--- config.mk ---
export PLATFORM = ihp-sg13g2
export DESIGN_NAME = all_high_event_counter
export DESIGN_NICKNAME = d
export VERILOG_FILES = /design/src/rtl/all_high_event_counter.sv
export SDC_FILE = /design/constraint.sdc
export NUM_CORES = 1
export LEC_CHECK = 0
export ABC_CLOCK_PERIOD_IN_PS = 1400
export BUFFER_PORTS_ARGS = -buffer_cell sg13g2_buf_1
export CORE_MARGIN = 20
export CORE_UTILIZATION = 30
export CTS_BUF_LIST = sg13g2_buf_4 sg13g2_buf_8
export DETAILED_ROUTE_END_ITERATION = 7
export PLACE_DENSITY = 0.47
export SKIP_LAST_GASP = 1
export SLEW_MARGIN = 20
export SYNTH_ARGS = -nofsm -noshare
export SYNTH_HDL_FRONTEND = slang
export SYNTH_SLANG_ARGS = --single-unit
--- constraint.sdc ---
create_clock -name clk -period 1.4 [get_ports clk]
set_clock_uncertainty 0.1 [all_clocks]
set_input_delay 0.07 -clock clk [delete_from_list [all_inputs] [get_ports clk]]
set_output_delay 0.07 -clock clk [all_outputs]
set_load 0.05 [all_outputs]
--- src/rtl/all_high_event_counter.sv ---
// all_high_event_counter
// Consumes the AND4 "all inputs high" level. The level is synchronised into
// clk_sys-domain-style flops, then debounced in both directions. Each
// accepted rise produces a single-cycle pulse and bumps a saturating counter.
// A sticky flag records any increment that was lost at full scale.
//
// state   | meaning
// --------+---------------------------------------------------------------
// LOW     | filtered level low, waiting for a synchronised high sample
// QUAL    | counting consecutive high samples toward STABLE_CYCLES
// HIGH    | filtered level high, waiting for a synchronised low sample
// RELEASE | counting consecutive low samples toward STABLE_CYCLES
module all_high_event_counter #(
  parameter int SYNC_STAGES   = 2,
  parameter int STABLE_CYCLES = 4,
  parameter int CNT_WIDTH     = 8
) (
  input  logic                 clk,
  input  logic                 rst,
  input  logic                 in0,
  input  logic                 en,
  input  logic                 clr,
  output logic                 out_pulse,
  output logic                 filt,
  output logic [CNT_WIDTH-1:0] count,
  output logic                 overflow
);

  localparam int QW = $clog2(STABLE_CYCLES + 1);
  localparam logic [QW-1:0] QUAL_LAST = QW'(STABLE_CYCLES - 1);
  localparam logic [QW-1:0] QUAL_ONE  = QW'(1);
  localparam logic [CNT_WIDTH-1:0] CNT_MAX = '1;

  typedef enum logic [1:0] {
    LOW     = 2'd0,
    QUAL    = 2'd1,
    HIGH    = 2'd2,
    RELEASE = 2'd3
  } state_t;

  logic [SYNC_STAGES-1:0] sync_q;
  logic                   s;
  state_t                 state;
  logic [QW-1:0]          qual_cnt;
  logic                   rise_accept;

  // Shift the asynchronous level through the synchroniser chain.
  always_ff @(posedge clk or posedge rst) begin
    if (rst) begin
      sync_q <= '0;
    end else begin
      sync_q <= {sync_q[SYNC_STAGES-2:0], in0};
    end
  end

  assign s = sync_q[SYNC_STAGES-1];

  // A rise is accepted on the edge where the final qualifying high sample
  // lands; the counter reacts on that same edge as the pulse register.
  always_comb begin
    rise_accept = 1'b0;
    if (s) begin
      if (state == LOW && STABLE_CYCLES == 1) begin
        rise_accept = 1'b1;
      end else if (state == QUAL && qual_cnt == QUAL_LAST) begin
        rise_accept = 1'b1;
      end
    end
  end

  // Debounce FSM with registered pulse and filtered level.
  always_ff @(posedge clk or posedge rst) begin
    if (rst) begin
      state     <= LOW;
      qual_cnt  <= '0;
      out_pulse <= 1'b0;
      filt      <= 1'b0;
    end else begin
      out_pulse <= 1'b0;
      case (state)
        LOW: begin
          if (s) begin
            if (STABLE_CYCLES == 1) begin
              state     <= HIGH;
              qual_cnt  <= '0;
              out_pulse <= 1'b1;
              filt      <= 1'b1;
            end else begin
              state    <= QUAL;
              qual_cnt <= QUAL_ONE;
            end
          end
        end
        QUAL: begin
          if (!s) begin
            state    <= LOW;
            qual_cnt <= '0;
          end else if (qual_cnt == QUAL_LAST) begin
            state     <= HIGH;
            qual_cnt  <= '0;
            out_pulse <= 1'b1;
            filt      <= 1'b1;
          end else begin
            qual_cnt <= qual_cnt + QUAL_ONE;
          end
        end
        HIGH: begin
          if (!s) begin
            if (STABLE_CYCLES == 1) begin
              state    <= LOW;
              qual_cnt <= '0;
              filt     <= 1'b0;
            end else begin
              state    <= RELEASE;
              qual_cnt <= QUAL_ONE;
            end
          end
        end
        RELEASE: begin
          if (s) begin
            state    <= HIGH;
            qual_cnt <= '0;
          end else if (qual_cnt == QUAL_LAST) begin
            state    <= LOW;
            qual_cnt <= '0;
            filt     <= 1'b0;
          end else begin
            qual_cnt <= qual_cnt + QUAL_ONE;
          end
        end
        default: begin
          state    <= LOW;
          qual_cnt <= '0;
          filt     <= 1'b0;
        end
      endcase
    end
  end

  // Saturating event counter; clear takes priority over a coincident event.
  always_ff @(posedge clk or posedge rst) begin
    if (rst) begin
      count    <= '0;
      overflow <= 1'b0;
    end else if (clr) begin
      count    <= '0;
      overflow <= 1'b0;
    end else if (rise_accept && en) begin
      if (count == CNT_MAX) begin
        overflow <= 1'b1;
      end else begin
        count <= count + 1'b1;
      end
    end
  end

endmodule

Yosys cells after proc, flatten, opt, wreduce, memory -nomap -nowiden:

Index checks and enable logic that the tools add are counted.

* bits in registers: 18
* bits of input ports: 5
* output and inout bits: 11
* logic and storage cells: 63

* $add $sub $neg: 2
* eq/ne operators: 14
* multiplexer cells: 29
* reduce and logical (&&, ||, !) cells: 11

Operators with widths (count)
* two-way mux 8 bit: 3
* two-way mux 3 bit: 5
* two-way mux 1 bit: 12
* two-way mux 2 bit: 6
* inequality test 2 bit (second input constant): 6
* one-hot mux 3 bit (4 select lines): 1
* adder 8 x 1 -> 8 bit (second input constant): 1
* equality test 8 bit (second input constant): 1
* one-hot mux 2 bit (4 select lines): 1
* AND reduction 2 bit: 3
* nonzero test 2 bit: 3
* AND reduction 5 bit: 1
* equality test 2 bit (second input constant): 2
* AND reduction 4 bit: 1
* adder 3 x 1 -> 3 bit (second input constant): 1
* equality test 3 x 2 -> 1 bit (second input constant): 1
* inequality test 3 x 2 -> 1 bit (second input constant): 1
* inequality test 3 bit (second input constant): 1
* equality test 2 x 1 -> 1 bit (second input constant): 1
* logical AND 1 bit: 2
* logical NOT 2 bit: 1
* inequality test 2 x 1 -> 1 bit (second input constant): 1
* one-hot mux 1 bit (2 select lines): 1

Logic depth before layout (Yosys ltp):

Gate-level depths: netlist (run 1).

* depth in word-level cells: 7
* gate-level depth with buffers: 4
* gate-level depth less buffers: 4

Least setup slack after synthesis (run 1):

No wires, ideal clock.

* kind: register to register
* start: register count[0]
* end: register count[1]
* arrival: 0.978 ns
* setup slack: 0.204 ns
* cell stages (with the launch flop): 5
* clock period less this slack: 1.196 ns
* cells stage by stage: dfrbpq_1 nand3_1 nor3_2 nor3_2 mux2_1

* word-level cells in the longest chain between the ends: 4
* elaborated cells between the ends (all ways): 7
* those cells by class: add/sub: 1; eq/ne: 2; mux: 3; reduce/logical: 1

Ends and longest elaborated chain
* from (decl): RTL line 25 `output logic [CNT_WIDTH-1:0] count,`
* from (signal assigned): RTL line 152 `count <= count + 1'b1;`
* adder 8 x 1 -> 8 bit: RTL line 152
* two-way mux 8 bit: RTL line 149 `if (count == CNT_MAX) begin`
* two-way mux 8 bit: RTL line 148 `end else if (rise_accept && en) begin`
* two-way mux 8 bit: RTL line 145 `end else if (clr) begin`

Several ways; a longest one is shown, not always the timed one. The select of a mux whose other input is x is not followed.
A chain may end at the register's enable or synchronous reset.

Worst setup path after layout (run 1):

* start: register sync_q[1]
* end: register count[6]

* word-level cells in the longest chain between the ends: 4

Ends and longest elaborated chain
* from (decl): RTL line 41 `logic [SYNC_STAGES-1:0] sync_q;`
* from (signal assigned): RTL line 52 `sync_q <= {sync_q[SYNC_STAGES-2:0], in0};`
* two-way mux 1 bit: RTL line 62 `if (s) begin`
* logical AND 1 bit: RTL line 148
* nonzero test 2 bit (no line)
* AND reduction 2 bit (no line)

No other way between the ends.

==> summary.md, run 1 <==
| Metric | Value |
|---|---|
| Run status | `completed` |
| Gpl congestion | `0.482` |
| Area of the multi-input gates | `611 um^2` |
| Sink Count | `18` |
| Worst r2r dst | `count[6]` |
| Crit share post-route | `0.824` |
| Std-Cell Rows | `18` |
| Via count | `624` |
| PnR Total Power | `0.00122 W` |
| CTS tree | `built` |
| H-tree level count | `2` |
| Ports | `16` |
| CP Depth | `4` |
| Req. time, crit path | `1370 ps` |
| Post-route ant nets | `0` |
| Largest net degree at the start of global routing | `9` |
| Tap cells | `0` |
| Hold crit path type | `input port to async pin` |
| Worst skew pair latency | `190 ps` |
| RSZ-0062 raised after global routing | `false` |
| VDD IR-drop max | `5150 uV` |
| Initial antenna violation count | `0` |
| Max-fanout violation count | `0` |
| CP arrival | `1130 ps` |
| Endpoints failing setup | `0` |
| Worst-Margin Slew | `270 ps` |
| Starting DRT DRC Count | `11` |
| Die height | `112 um` |
| Final cell utilization of the core | `0.368` |
| Crit-path cells | `nand3b_1, or3_2, nor4_2, mux2_1` |
| Share of cells above drive strength 1 | `0.119` |
| Sequential area share after synthesis | `0.573` |
| Wire length on Metal4 | `9 um` |
| Final hold vios | `0` |
| Worst setup endpoint | `count[6]` |
| Initial Utilization | `0.318` |
| Final Max Slew Viols | `0` |
| Routed length on Metal2 | `1310 um` |
| Register area | `882 um^2` |
| Tmin final | `1150 ps` |
| Finished layout cell area | `1780 um^2` |
| # port buffers | `15` |
| GRT Util Overall | `0.0301` |
| Power per cell area | `688 nW/um^2` |
| CTS Buffer Depth | `2` |
| Layout area overhead | `15.6%` |
| Placeable Area | `4830 um^2` |
| Resized cells post-CTS | `0` |
| Die area | `12500 um^2` |
| # hold bufs at CTS | `2` |
| #FFs+latches synth | `18` |
| Antenna fix cells | `0` |
| Crit Path Class | `flop to flop` |
| Post-place setup slack | `245 ps` |
| First-pass GRT wire length | `3870 um` |
| Post-detail-place hpwl | `1840 um` |
| Nets@finish | `114` |
| CTS Buf Count | `5` |
| Synthesis Warnings | `1` |
| Worst r2r src | `sync_q[1]` |
| Die X | `112 um` |
| Crit. End Element | `flop` |
| Placed Area | `1660 um^2` |
| Largest cells by area after synthesis | `dfrbpq_1, a21oi_1, mux2_1` |
| Drt drc | `0` |
| Register-to-Register Setup Slack | `250 ps` |
| Synth top area share | `0.573` |
| Netlist cell types | `25` |
| Max cap viols | `0` |
| Post-DR vias/cell | `5.72` |
| Vias in the first global route | `644` |
| DR WL/cell | `22.1 um` |
| Fillers | `315` |
| Setup tns final | `0 ps` |
| CP max stage cell | `dfrbpq_1` |
| CP Max Fanout | `6` |
| Crit path max-delay family | `simple AND/OR/NAND/NOR gates` |
| Syn Nets | `88` |
| Critical Path Start | `sync_q[1]` |
| Rel. slew slack | `0.892` |
| Synth Cell Area | `1540 um^2` |
| Setup ws final | `246 ps` |
| Syn avg cell area | `18.5 um^2` |
| Routed WL | `2410 um` |
| DRT Pass-1 Iters | `4` |
| Overall overflow remaining after global route | `0` |
| Postcts setup bufs | `0` |
| Uppermost layer routed | `Metal4` |
| CP Launch Type | `flop` |
| Clk root buf | `buf_4` |
| Biggest area consumer among synthesized cells | `dfrbpq_1` |
| Fmax | `867 MHz` |
| Critical path buffers and inverters | `0` |
| Metal3 layer wire length in the routed design | `1090 um` |
| Cells after synthesis | `83` |
| FF-to-FF path depth | `4` |
| Crit-path max cell delay | `240 ps` |
| P_leak | `196 nW` |
| Clock Pin Slew Worst Setup and Hold Paths | `40 ps` |
layout make-up:
type | instances | area share
flip-flops and latches | 18 | 0.496
multi-input cells | 57 | 0.344
repair buffers | 20 | 0.0918
clock buffers | 5 | 0.0408
inverters | 7 | 0.0214
clock inverters | 2 | 0.00612
how the worst min path moves through the flow:
stage / from / end / depth (start not counted)
2_1_floorplan: in0 / sync_q[0] / 0
3_3_place_gp: in0 / sync_q[0] / 1
3_5_place_dp: in0 / sync_q[0] / 1
4_1_cts: rst / sync_q[0] / 2
5_1_grt: rst / sync_q[0] / 2
6_report: rst / sync_q[0] / 2
flip-flops by register name (all words and copies together), names as in the netlist:
| name | cells |
|---|---|
| out_pulse | 1 |
| sync_q | 2 |
| qual_cnt | 3 |
| filt | 1 |
| count | 8 |
| state | 2 |
| overflow | 1 |
cell usage in the layout (no fill, tap or decap), drive strengths merged, types with 3 or more instances in the layout:
cell type  instances
a21oi              9
and2               3
buf               23
dfrbpq            18
inv                9
mux2               4
nand2              3
nand3              5
nor2               6
nor2b              3
nor3               9
o21ai              4
synthesized netlist by cell type (all sizes together):
| library cell | number |
|---|---|
| nand3b | 1 |
| o21ai | 4 |
| nor4 | 2 |
| a21oi | 9 |
| or2 | 1 |
| buf | 1 |
| nand3 | 5 |
| and2 | 3 |
| nand2b | 2 |
| nor2b | 3 |
| xor2 | 2 |
| or3 | 1 |
| nor3 | 9 |
| and4 | 1 |
| inv | 7 |
| mux2 | 4 |
| dfrbpq | 18 |
| nor2 | 6 |
| nand2 | 3 |
| nand4 | 1 |
power breakdown:
group / total, W / switching (W) / internal, W
sequential: 0.000816 / 0.0000444 / 0.000771
combinational: 0.000152 / 0.0000822 / 0.0000698
clock: 0.000255 / 0.000119 / 0.000135
total: 0.00122 / 0.000246 / 0.000977
through the flow:
stage	hold WS [ps]	instances
6_report	19.6	109
3_3_place_gp	57.4	100
3_5_place_dp	55.0	100
5_1_grt	25.1	109
2_1_floorplan	2.23	83
4_1_cts	16.7	109
cell families after synthesis:
family / after synthesis / share of synthesized area
and+or+nand+nor: 38 / 0.254
DFF: 18 / 0.573
buffers and inverters: 8 / 0.0295
xor gates and xnor gates: 2 / 0.0189
AOI/OAI and AO/OA: 13 / 0.0767
muxes: 4 / 0.0483
worst register-to-register path, stage delays in order (launching register included):
cell and delay (ps):
dfrbpq_1 240, nand3b_1 140, or3_2 230, nor4_2 160
mux2_1 190
routing by layer:
metal   vias to the layer above  GRT usage
Metal1                      354          -
Metal2                      268     0.0751
Metal3                        2     0.0486
Metal4                        0          0
Metal5                        -          0
Note: power is estimated with default switching activity, not from simulation.
==> run 2: changes to the inputs <==
ABC_AREA = 1   (was default)
ABC_CLOCK_PERIOD_IN_PS = 960   (was 1400)
PLACE_DENSITY = 0.48   (was 0.47)
clock period = 0.96 ns   (was 1.4 ns; I/O delays follow)
==> run 2 against run 1 <==
Effect of this change: the flow now finishes with violations (setup timing); cell count is 40% higher; combinational power is 120% higher; area after synthesis decreased by 0.83%; die area is 0.53% lower; setup slack got worse by 410 ps; clock-buffer cell count unchanged.
==> summary.md, run 2 <==
| Metric | Value |
|---|---|
| Ys flop type | `dfrbpq_1 (unchanged)` |
| Initial Utilization | `0.316 (was 0.318)` |
| Failing checks | `setup timing` |
| Hold crit path type | `flop to flop (was input port to async pin)` |
| Worst skew pair latency | `180 ps (was 190 ps)` |
| Biggest area consumer among synthesized cells | `dfrbpq_1 (unchanged)` |
| DR WL/cell | `17.6 um (was 22.1 um)` |
| Crit Path Class | `flop to flop (unchanged)` |
| Synth cell count leaders | `dfrbpq_1, nand2_1, inv_1 (was dfrbpq_1, a21oi_1, inv_1)` |
| Reg with most FFs | `count (unchanged)` |
| Commonest non-fill, non-tap cell in the layout | `buf_1` |
| Largest net degree at the start of global routing | `9 (unchanged)` |
| Placed Area | `1840 um^2 (was 1660 um^2)` |
| Run status | `complete, but fails checks (was completed)` |
| CP Depth | `7 (was 4)` |
| GRT Util Overall | `0.0349 (was 0.0301)` |
| Nets@finish | `157 (was 114)` |
| Initial antenna violation count | `0 (unchanged)` |
| Crit-path max cell delay | `190 ps (was 240 ps)` |
| CP most frequent cell | `nand3_1` |
| Clock Pin Slew Worst Setup and Hold Paths | `40 ps (about the same)` |
| Sequential area share after synthesis | `0.578 (was 0.573)` |
| Fmax | `891 MHz (was 867 MHz)` |
| Setup ws final | `-162 ps (was 246 ps)` |
| Worst r2r src | `count[2] (was sync_q[1])` |
| Crit. End Element | `flop (unchanged)` |
| Layout area overhead | `31.5% (was 15.6%)` |
| Max cap viols | `0 (unchanged)` |
| CP max stage cell | `dfrbpq_2 (was dfrbpq_1)` |
| Hold Slack | `97.8 ps (was 19.6 ps)` |
| Biggest registers after layout | `count x8, qual_cnt x3 (unchanged)` |
| Most frequent cells in the layout | `buf_1, inv_1, nand2_1 (was dfrbpq_1, buf_1, a21oi_1, inv_1)` |
| Via count | `770 (was 624)` |
| CTS Buf Count | `5 (unchanged)` |
| Endpoints failing setup | `9 (was 0)` |
| Rel. slew slack | `0.912 (was 0.892)` |
| CP Launch Type | `flop (unchanged)` |
| H-tree level count | `2 (unchanged)` |
| Crit-path cells | `nand3_1, nor3_2, nand4_1, nand2_2, buf_2, nand3_1, nand2_1 (was nand3b_1, or3_2, nor4_2, mux2_1)` |
| Max-fanout violation count | `0 (unchanged)` |
| Critical path buffers and inverters | `1 (was 0)` |
| Req. time, crit path | `930 ps (was 1370 ps)` |
| CP Max Fanout | `4 (was 6)` |
| VDD IR-drop max | `8520 uV (was 5150 uV)` |
| Register-to-Register Setup Slack | `-160 ps (was 250 ps)` |
| FF-to-FF path depth | `7 (was 4)` |
| Gpl congestion | `0.494 (was 0.482)` |
| Post-DR vias/cell | `5.03 (was 5.72)` |
| #FFs+latches synth | `18 (unchanged)` |
| First-pass GRT wire length | `4850 um (was 3870 um)` |
| Synth Cell Area | `1530 um^2 (was 1540 um^2)` |
| Final hold vios | `0 (unchanged)` |
| Hold depth | `0` |
| Overall overflow remaining after global route | `0 (unchanged)` |
| Area of the multi-input gates | `566 um^2 (was 611 um^2)` |
| Routed WL | `2700 um (was 2410 um)` |
| Final cell utilization of the core | `0.415 (was 0.368)` |
| Starting DRT DRC Count | `18 (was 11)` |
| CTS Buffer Depth | `2 (unchanged)` |
| Drt drc | `0 (unchanged)` |
| Final Max Slew Viols | `0 (unchanged)` |
| Min-Delay Startpoint | `sync_q[0]` |
| Worst r2r dst | `count[3] (was count[6])` |
| Crit share post-route | `1.17 (was 0.824)` |
| Post-detail-place hpwl | `2080 um (was 1840 um)` |
| Finished layout cell area | `2010 um^2 (was 1780 um^2)` |
| Syn Nets | `102 (was 88)` |
| Tap cells | `0 (unchanged)` |
| Netlist cell types | `17 (was 25)` |
| Clk root buf | `buf_4 (unchanged)` |
| Synthesis Warnings | `1 (unchanged)` |
| RSZ-0062 raised after global routing | `true (was false)` |
| Synth top area share | `0.578 (was 0.573)` |
| Power per cell area | `944 nW/um^2 (was 688 nW/um^2)` |
| Vias in the first global route | `830 (was 644)` |
| Placeable Area | `4830 um^2 (unchanged)` |
| Die area | `12400 um^2 (was 12500 um^2)` |
| Placed cell count | `138 (was 100)` |
| Antenna fix cells | `0 (unchanged)` |
| Post-route ant nets | `0 (unchanged)` |
| P_leak | `183 nW (was 196 nW)` |
| Worst-Margin Slew | `220 ps (was 270 ps)` |
| Register area | `889 um^2 (was 882 um^2)` |
| Largest cells by area after synthesis | `dfrbpq_1, nand2_1, nand3_1 (was dfrbpq_1, a21oi_1, mux2_1)` |
| DRT Pass-1 Iters | `3 (was 4)` |
| Cells after synthesis | `97 (was 83)` |
| Ports | `16 (unchanged)` |
| Die height | `111 um (was 112 um)` |
| Cell Count, Final, Fillers Out | `153 (was 109)` |
| Std-Cell Rows | `18 (unchanged)` |
| Fillers | `315 (unchanged)` |
| Crit path max-delay family | `simple AND/OR/NAND/NOR gates (unchanged)` |
| Tmin final | `1120 ps (was 1150 ps)` |
| Die X | `111 um (was 112 um)` |
| # port buffers | `15 (unchanged)` |
| CTS tree | `built (unchanged)` |
| Sink Count | `18 (unchanged)` |
| Hold endpoint | `sync_q[1]` |
| Share of cells above drive strength 1 | `0.137 (was 0.119)` |
| Most frequent cell after synthesis | `dfrbpq_1 (unchanged)` |
| CP arrival | `1090 ps (was 1130 ps)` |
| Syn avg cell area | `15.7 um^2 (was 18.5 um^2)` |
| Number of flip-flops in the largest register | `8 (unchanged)` |
## run 2: stage by stage
stage / setup TNS (ps) / setup WS [ps] / total power, W
global placement: -1470 / -186 / 0.00150
CTS: -1340 / -172 / 0.00190
floorplan: -1730 / -242 / 0.00139
global route: -2290 / -281 / 0.00200
finish: -1270 / -162 / 0.00189
detailed placement: -1460 / -193 / 0.00151
## run 2: logic make-up (layout without fill, tap and decap cells)
kind of cell / after synthesis / in the layout / share of synthesized area
flip-flops: 18 / 18 / 0.578
AND/OR/NAND/NOR: 49 / 49 / 0.272
XOR/XNOR: 1 / 1 / 0.00951
AO/OA/AOI/OAI: 13 / 13 / 0.0820
buffers and inverters: 16 / 72 / 0.0583
## run 2: layout make-up
type                       instances  area share
inverter                          16      0.0443
clock inverter                     3     0.00814
timing repair buffer              48       0.186
sequential                        18       0.443
multi-input combinational         63       0.282
clock buffer                       5      0.0362
## run 2: report_power, final
group          internal [W]  switching, W
clock              0.000201      0.000179
sequential          0.00116     0.0000246
combinational      0.000143      0.000192
total               0.00150      0.000395
## run 2: layer usage
layer | vias up | routed length, um | track usage
Metal1 | 439 | - | -
Metal4 | 0 | 9 | 0
Metal2 | 327 | 1400 | 0.0841
Metal3 | 4 | 1280 | 0.0587
Metal5 | - | 0 | 0
## run 2: how the worst max path moves through the flow
stage                   from  endpoint  slack [ps]
global route        count[2]  count[3]        -280
CTS                 count[0]  count[4]        -170
floorplan           count[1]  count[4]        -240
detailed placement  count[2]  count[4]        -190
global placement    count[0]  count[3]        -190
finish              count[2]  count[3]        -160
## run 2: worst register-to-register path: stages (launching register included)
cell	delay [ps]
dfrbpq_2	190
nand3_1	120
nor3_2	110
nand4_1	170
nand2_2	100
buf_2	100
nand3_1	70
nand2_1	50
## run 2: timing repair
action,in CTS,in global routing
endpoints found under the hold margin,2,0
gates resized for setup,1,3
pin swaps,1,5
cloned,0,0
hold buffers,2,0
setup buffers,1,4
endpoints found under the setup margin,9,12
==> run 3: changes to the inputs <==
CORE_MARGIN = default   (was 20)
REMOVE_ABC_BUFFERS = 1   (was default)
==> run 3 against run 2 <==
Effect of this change: the run still ends with setup timing unresolved; sequential share of layout area down 1.8 points; die area down 8.8%; cell count up 5.2%; global-route usage up 0.64 points; utilization up 1.5 points; final area up 3.7%; clock-buffer cell count unchanged; critical endpoint is now count[4]; combinational power up 9.6%.
==> summary.md, run 3 (synthesis results as in run 2) <==
| Metric | Value |
|---|---|
| Run status | `complete, but fails checks (unchanged)` |
| Failing checks | `setup timing (unchanged)` |
| Max-fanout violation count | `0 (unchanged)` |
| CP arrival | `1100 ps (was 1090 ps)` |
| Placeable Area | `4830 um^2 (unchanged)` |
| Number of flip-flops in the largest register | `8 (unchanged)` |
| Fmax | `891 MHz (about the same)` |
| CP most frequent cell | `nand3_1 (unchanged)` |
| Rel. slew slack | `0.910 (was 0.912)` |
| CTS Buf Count | `5 (unchanged)` |
| Die area | `11300 um^2 (was 12400 um^2)` |
| Logic pwr share | `0.189 (was 0.177)` |
| Power per cell area | `931 nW/um^2 (was 944 nW/um^2)` |
| Nets@finish | `166 (was 157)` |
| Setup ws final | `-162 ps (about the same)` |
| Crit. End Element | `flop (unchanged)` |
| Worst skew pair latency | `190 ps (was 180 ps)` |
| Gpl congestion | `0.455 (was 0.494)` |
| Clock Pin Slew Worst Setup and Hold Paths | `40 ps (about the same)` |
| Crit path max-delay family | `simple AND/OR/NAND/NOR gates (unchanged)` |
| Biggest registers after layout | `count x8, qual_cnt x3 (unchanged)` |
| PnR Total Power | `0.00194 W (was 0.00189 W)` |
| Commonest non-fill, non-tap cell in the layout | `buf_1 (unchanged)` |
| Initial antenna violation count | `0 (unchanged)` |
| Fillers | `330 (was 315)` |
| Via count | `827 (was 770)` |
| RSZ-0062 raised after global routing | `true (unchanged)` |
| Metal3 layer wire length in the routed design | `1310 um (was 1280 um)` |
| H-tree level count | `2 (unchanged)` |
| Die height | `106 um (was 111 um)` |
| DRT Pass-1 Iters | `4 (was 3)` |
| Tmin final | `1120 ps (about the same)` |
| Initial Utilization | `0.316 (unchanged)` |
| Hold crit path type | `input port to flop (was flop to flop)` |
| Post-DR vias/cell | `5.14 (was 5.03)` |
| DR WL/cell | `18.7 um (was 17.6 um)` |
| Post-route ant nets | `0 (unchanged)` |
| Crit-path max cell delay | `180 ps (was 190 ps)` |
| Reg with most FFs | `count (unchanged)` |
| Routed WL | `3010 um (was 2700 um)` |
| Overall overflow remaining after global route | `0 (unchanged)` |
| CP max stage cell | `dfrbpq_1 (was dfrbpq_2)` |
| Layout area overhead | `36.4% (was 31.5%)` |
| Internal | `0.00151 W (was 0.00150 W)` |
| Clk root buf | `buf_4 (unchanged)` |
| Ports | `16 (unchanged)` |
| VDD IR-drop max | `9110 uV (was 8520 uV)` |
| Uppermost layer routed | `Metal4 (unchanged)` |
| Routed length on Metal2 | `1670 um (was 1400 um)` |
| CTS Buffer Depth | `2 (unchanged)` |
| First-pass GRT wire length | `4930 um (was 4850 um)` |
| CP Max Fanout | `4 (unchanged)` |
| Finished layout cell area | `2080 um^2 (was 2010 um^2)` |
| Area of the multi-input gates | `573 um^2 (was 566 um^2)` |
| Sink Count | `18 (unchanged)` |
| Register area | `885 um^2 (was 889 um^2)` |
| Starting DRT DRC Count | `32 (was 18)` |
| Die X | `106 um (was 111 um)` |
| Most frequent cells in the layout | `buf_1, inv_1, dfrbpq_1 (was buf_1, inv_1, nand2_1)` |
| Antenna fix cells | `0 (unchanged)` |
| Crit-path cells | `nand3_1, nor3_2, nand4_1, nand2_2, buf_1, nand3_1, nand2_1 (was nand3_1, nor3_2, nand4_1, nand2_2, buf_2, nand3_1, nand2_1)` |
| CTS tree | `built (unchanged)` |
| Wire length on Metal4 | `34 um (was 9 um)` |
| Crit Path Class | `flop to flop (unchanged)` |
| Std-Cell Rows | `18 (unchanged)` |
| Final Max Slew Viols | `0 (unchanged)` |
| Placed Area | `1860 um^2 (was 1840 um^2)` |
| Critical path buffers and inverters | `1 (unchanged)` |
| Final hold vios | `0 (unchanged)` |
| GRT Util Overall | `0.0413 (was 0.0349)` |
| Clock Power Share | `0.196 (was 0.200)` |
| Req. time, crit path | `940 ps (was 930 ps)` |
| P_leak | `175 nW (was 183 nW)` |
| Largest net degree at the start of global routing | `9 (unchanged)` |
| Sequential Power Share | `0.614 (was 0.623)` |
| CP Launch Type | `flop (unchanged)` |
| Worst-Margin Slew | `226 ps (was 220 ps)` |
| Drt drc | `0 (unchanged)` |
| Post-detail-place hpwl | `2200 um (was 2080 um)` |
| Switching power | `0.000428 W (was 0.000395 W)` |
| Share of cells above drive strength 1 | `0.149 (was 0.137)` |
| Max cap viols | `0 (unchanged)` |
| Crit share post-route | `1.17 (about the same)` |
| Tap cells | `0 (unchanged)` |
| # port buffers | `15 (unchanged)` |
| Vias in the first global route | `891 (was 830)` |
| Endpoints failing setup | `9 (unchanged)` |
| Switching share of power | `0.221 (was 0.209)` |
run 3: timing repair:
action,4_1_cts,5_1_grt
setup buffers,10,6
gates resized for setup,4,6
hold buffers,2,0
pin swaps,10,9
setup endpoints to repair,9,12
endpoints found under the hold margin,2,0
run 3: routing by layer:
| layer | up-vias | GRT usage |
|---|---|---|
| Metal3 | 4 | 0.0666 |
| Metal1 | 457 | - |
| Metal5 | - | 0 |
| Metal4 | 0 | 0 |
| Metal2 | 366 | 0.103 |
run 3: worst register-to-register path, stage by stage, from the launching register on:
cell	delay [ps]
dfrbpq_1	180
nand3_1	140
nor3_2	130
nand4_1	170
nand2_2	90
buf_1	90
nand3_1	70
nand2_1	50
run 3: final cells by class:
class / count / share of cell area
Sequential cell: 18 / 0.425
Timing Repair Buffer: 57 / 0.215
Clock buffer: 5 / 0.0349
Multi-Input combinational cell: 63 / 0.276
Clock inverter: 2 / 0.00523
Inverter: 16 / 0.0436
run 3: power by group through the flow:
stage	Combinational [W]	Sequential, W	Clock [W]
global route	0.000407	0.00120	0.000428
finish	0.000367	0.00119	0.000380
CTS	0.000347	0.00119	0.000390
detailed placement	0.000317	0.00120	0
global placement	0.000309	0.00120	0
floorplan	0.000147	0.00124	0
run 3: metrics by stage:
| step | setup slack, ps | std cells | setup TNS [ps] | hold slack [ps] | util |
|---|---|---|---|---|---|
| after floorplan | -368 | 97 | -2920 | -19.8 | - |
| after global placement | -210 | 142 | -1430 | 31.7 | 0.386 |
| after detailed placement | -189 | 142 | -1310 | 35.4 | 0.386 |
| after CTS | -194 | 160 | -1460 | 6.71 | 0.426 |
| after global routing | -280 | 161 | -2220 | 21.7 | 0.431 |
| final | -162 | 161 | -1150 | 4.93 | 0.431 |
run 3: final timing paths:
kind | start | end | slack, ps | depth (start not counted)
setup / recovery | count[2] | count[4] | -160 | 7
hold / removal | clr | count[0] | 5 | 4
setup reg to reg | count[2] | count[4] | -160 | 7
hold reg to reg | sync_q[0] | sync_q[1] | 100 | 0
max in group asynchronous | rst | count[0] | 540 | 3
min in group asynchronous | rst | state[1] | 10 | 2
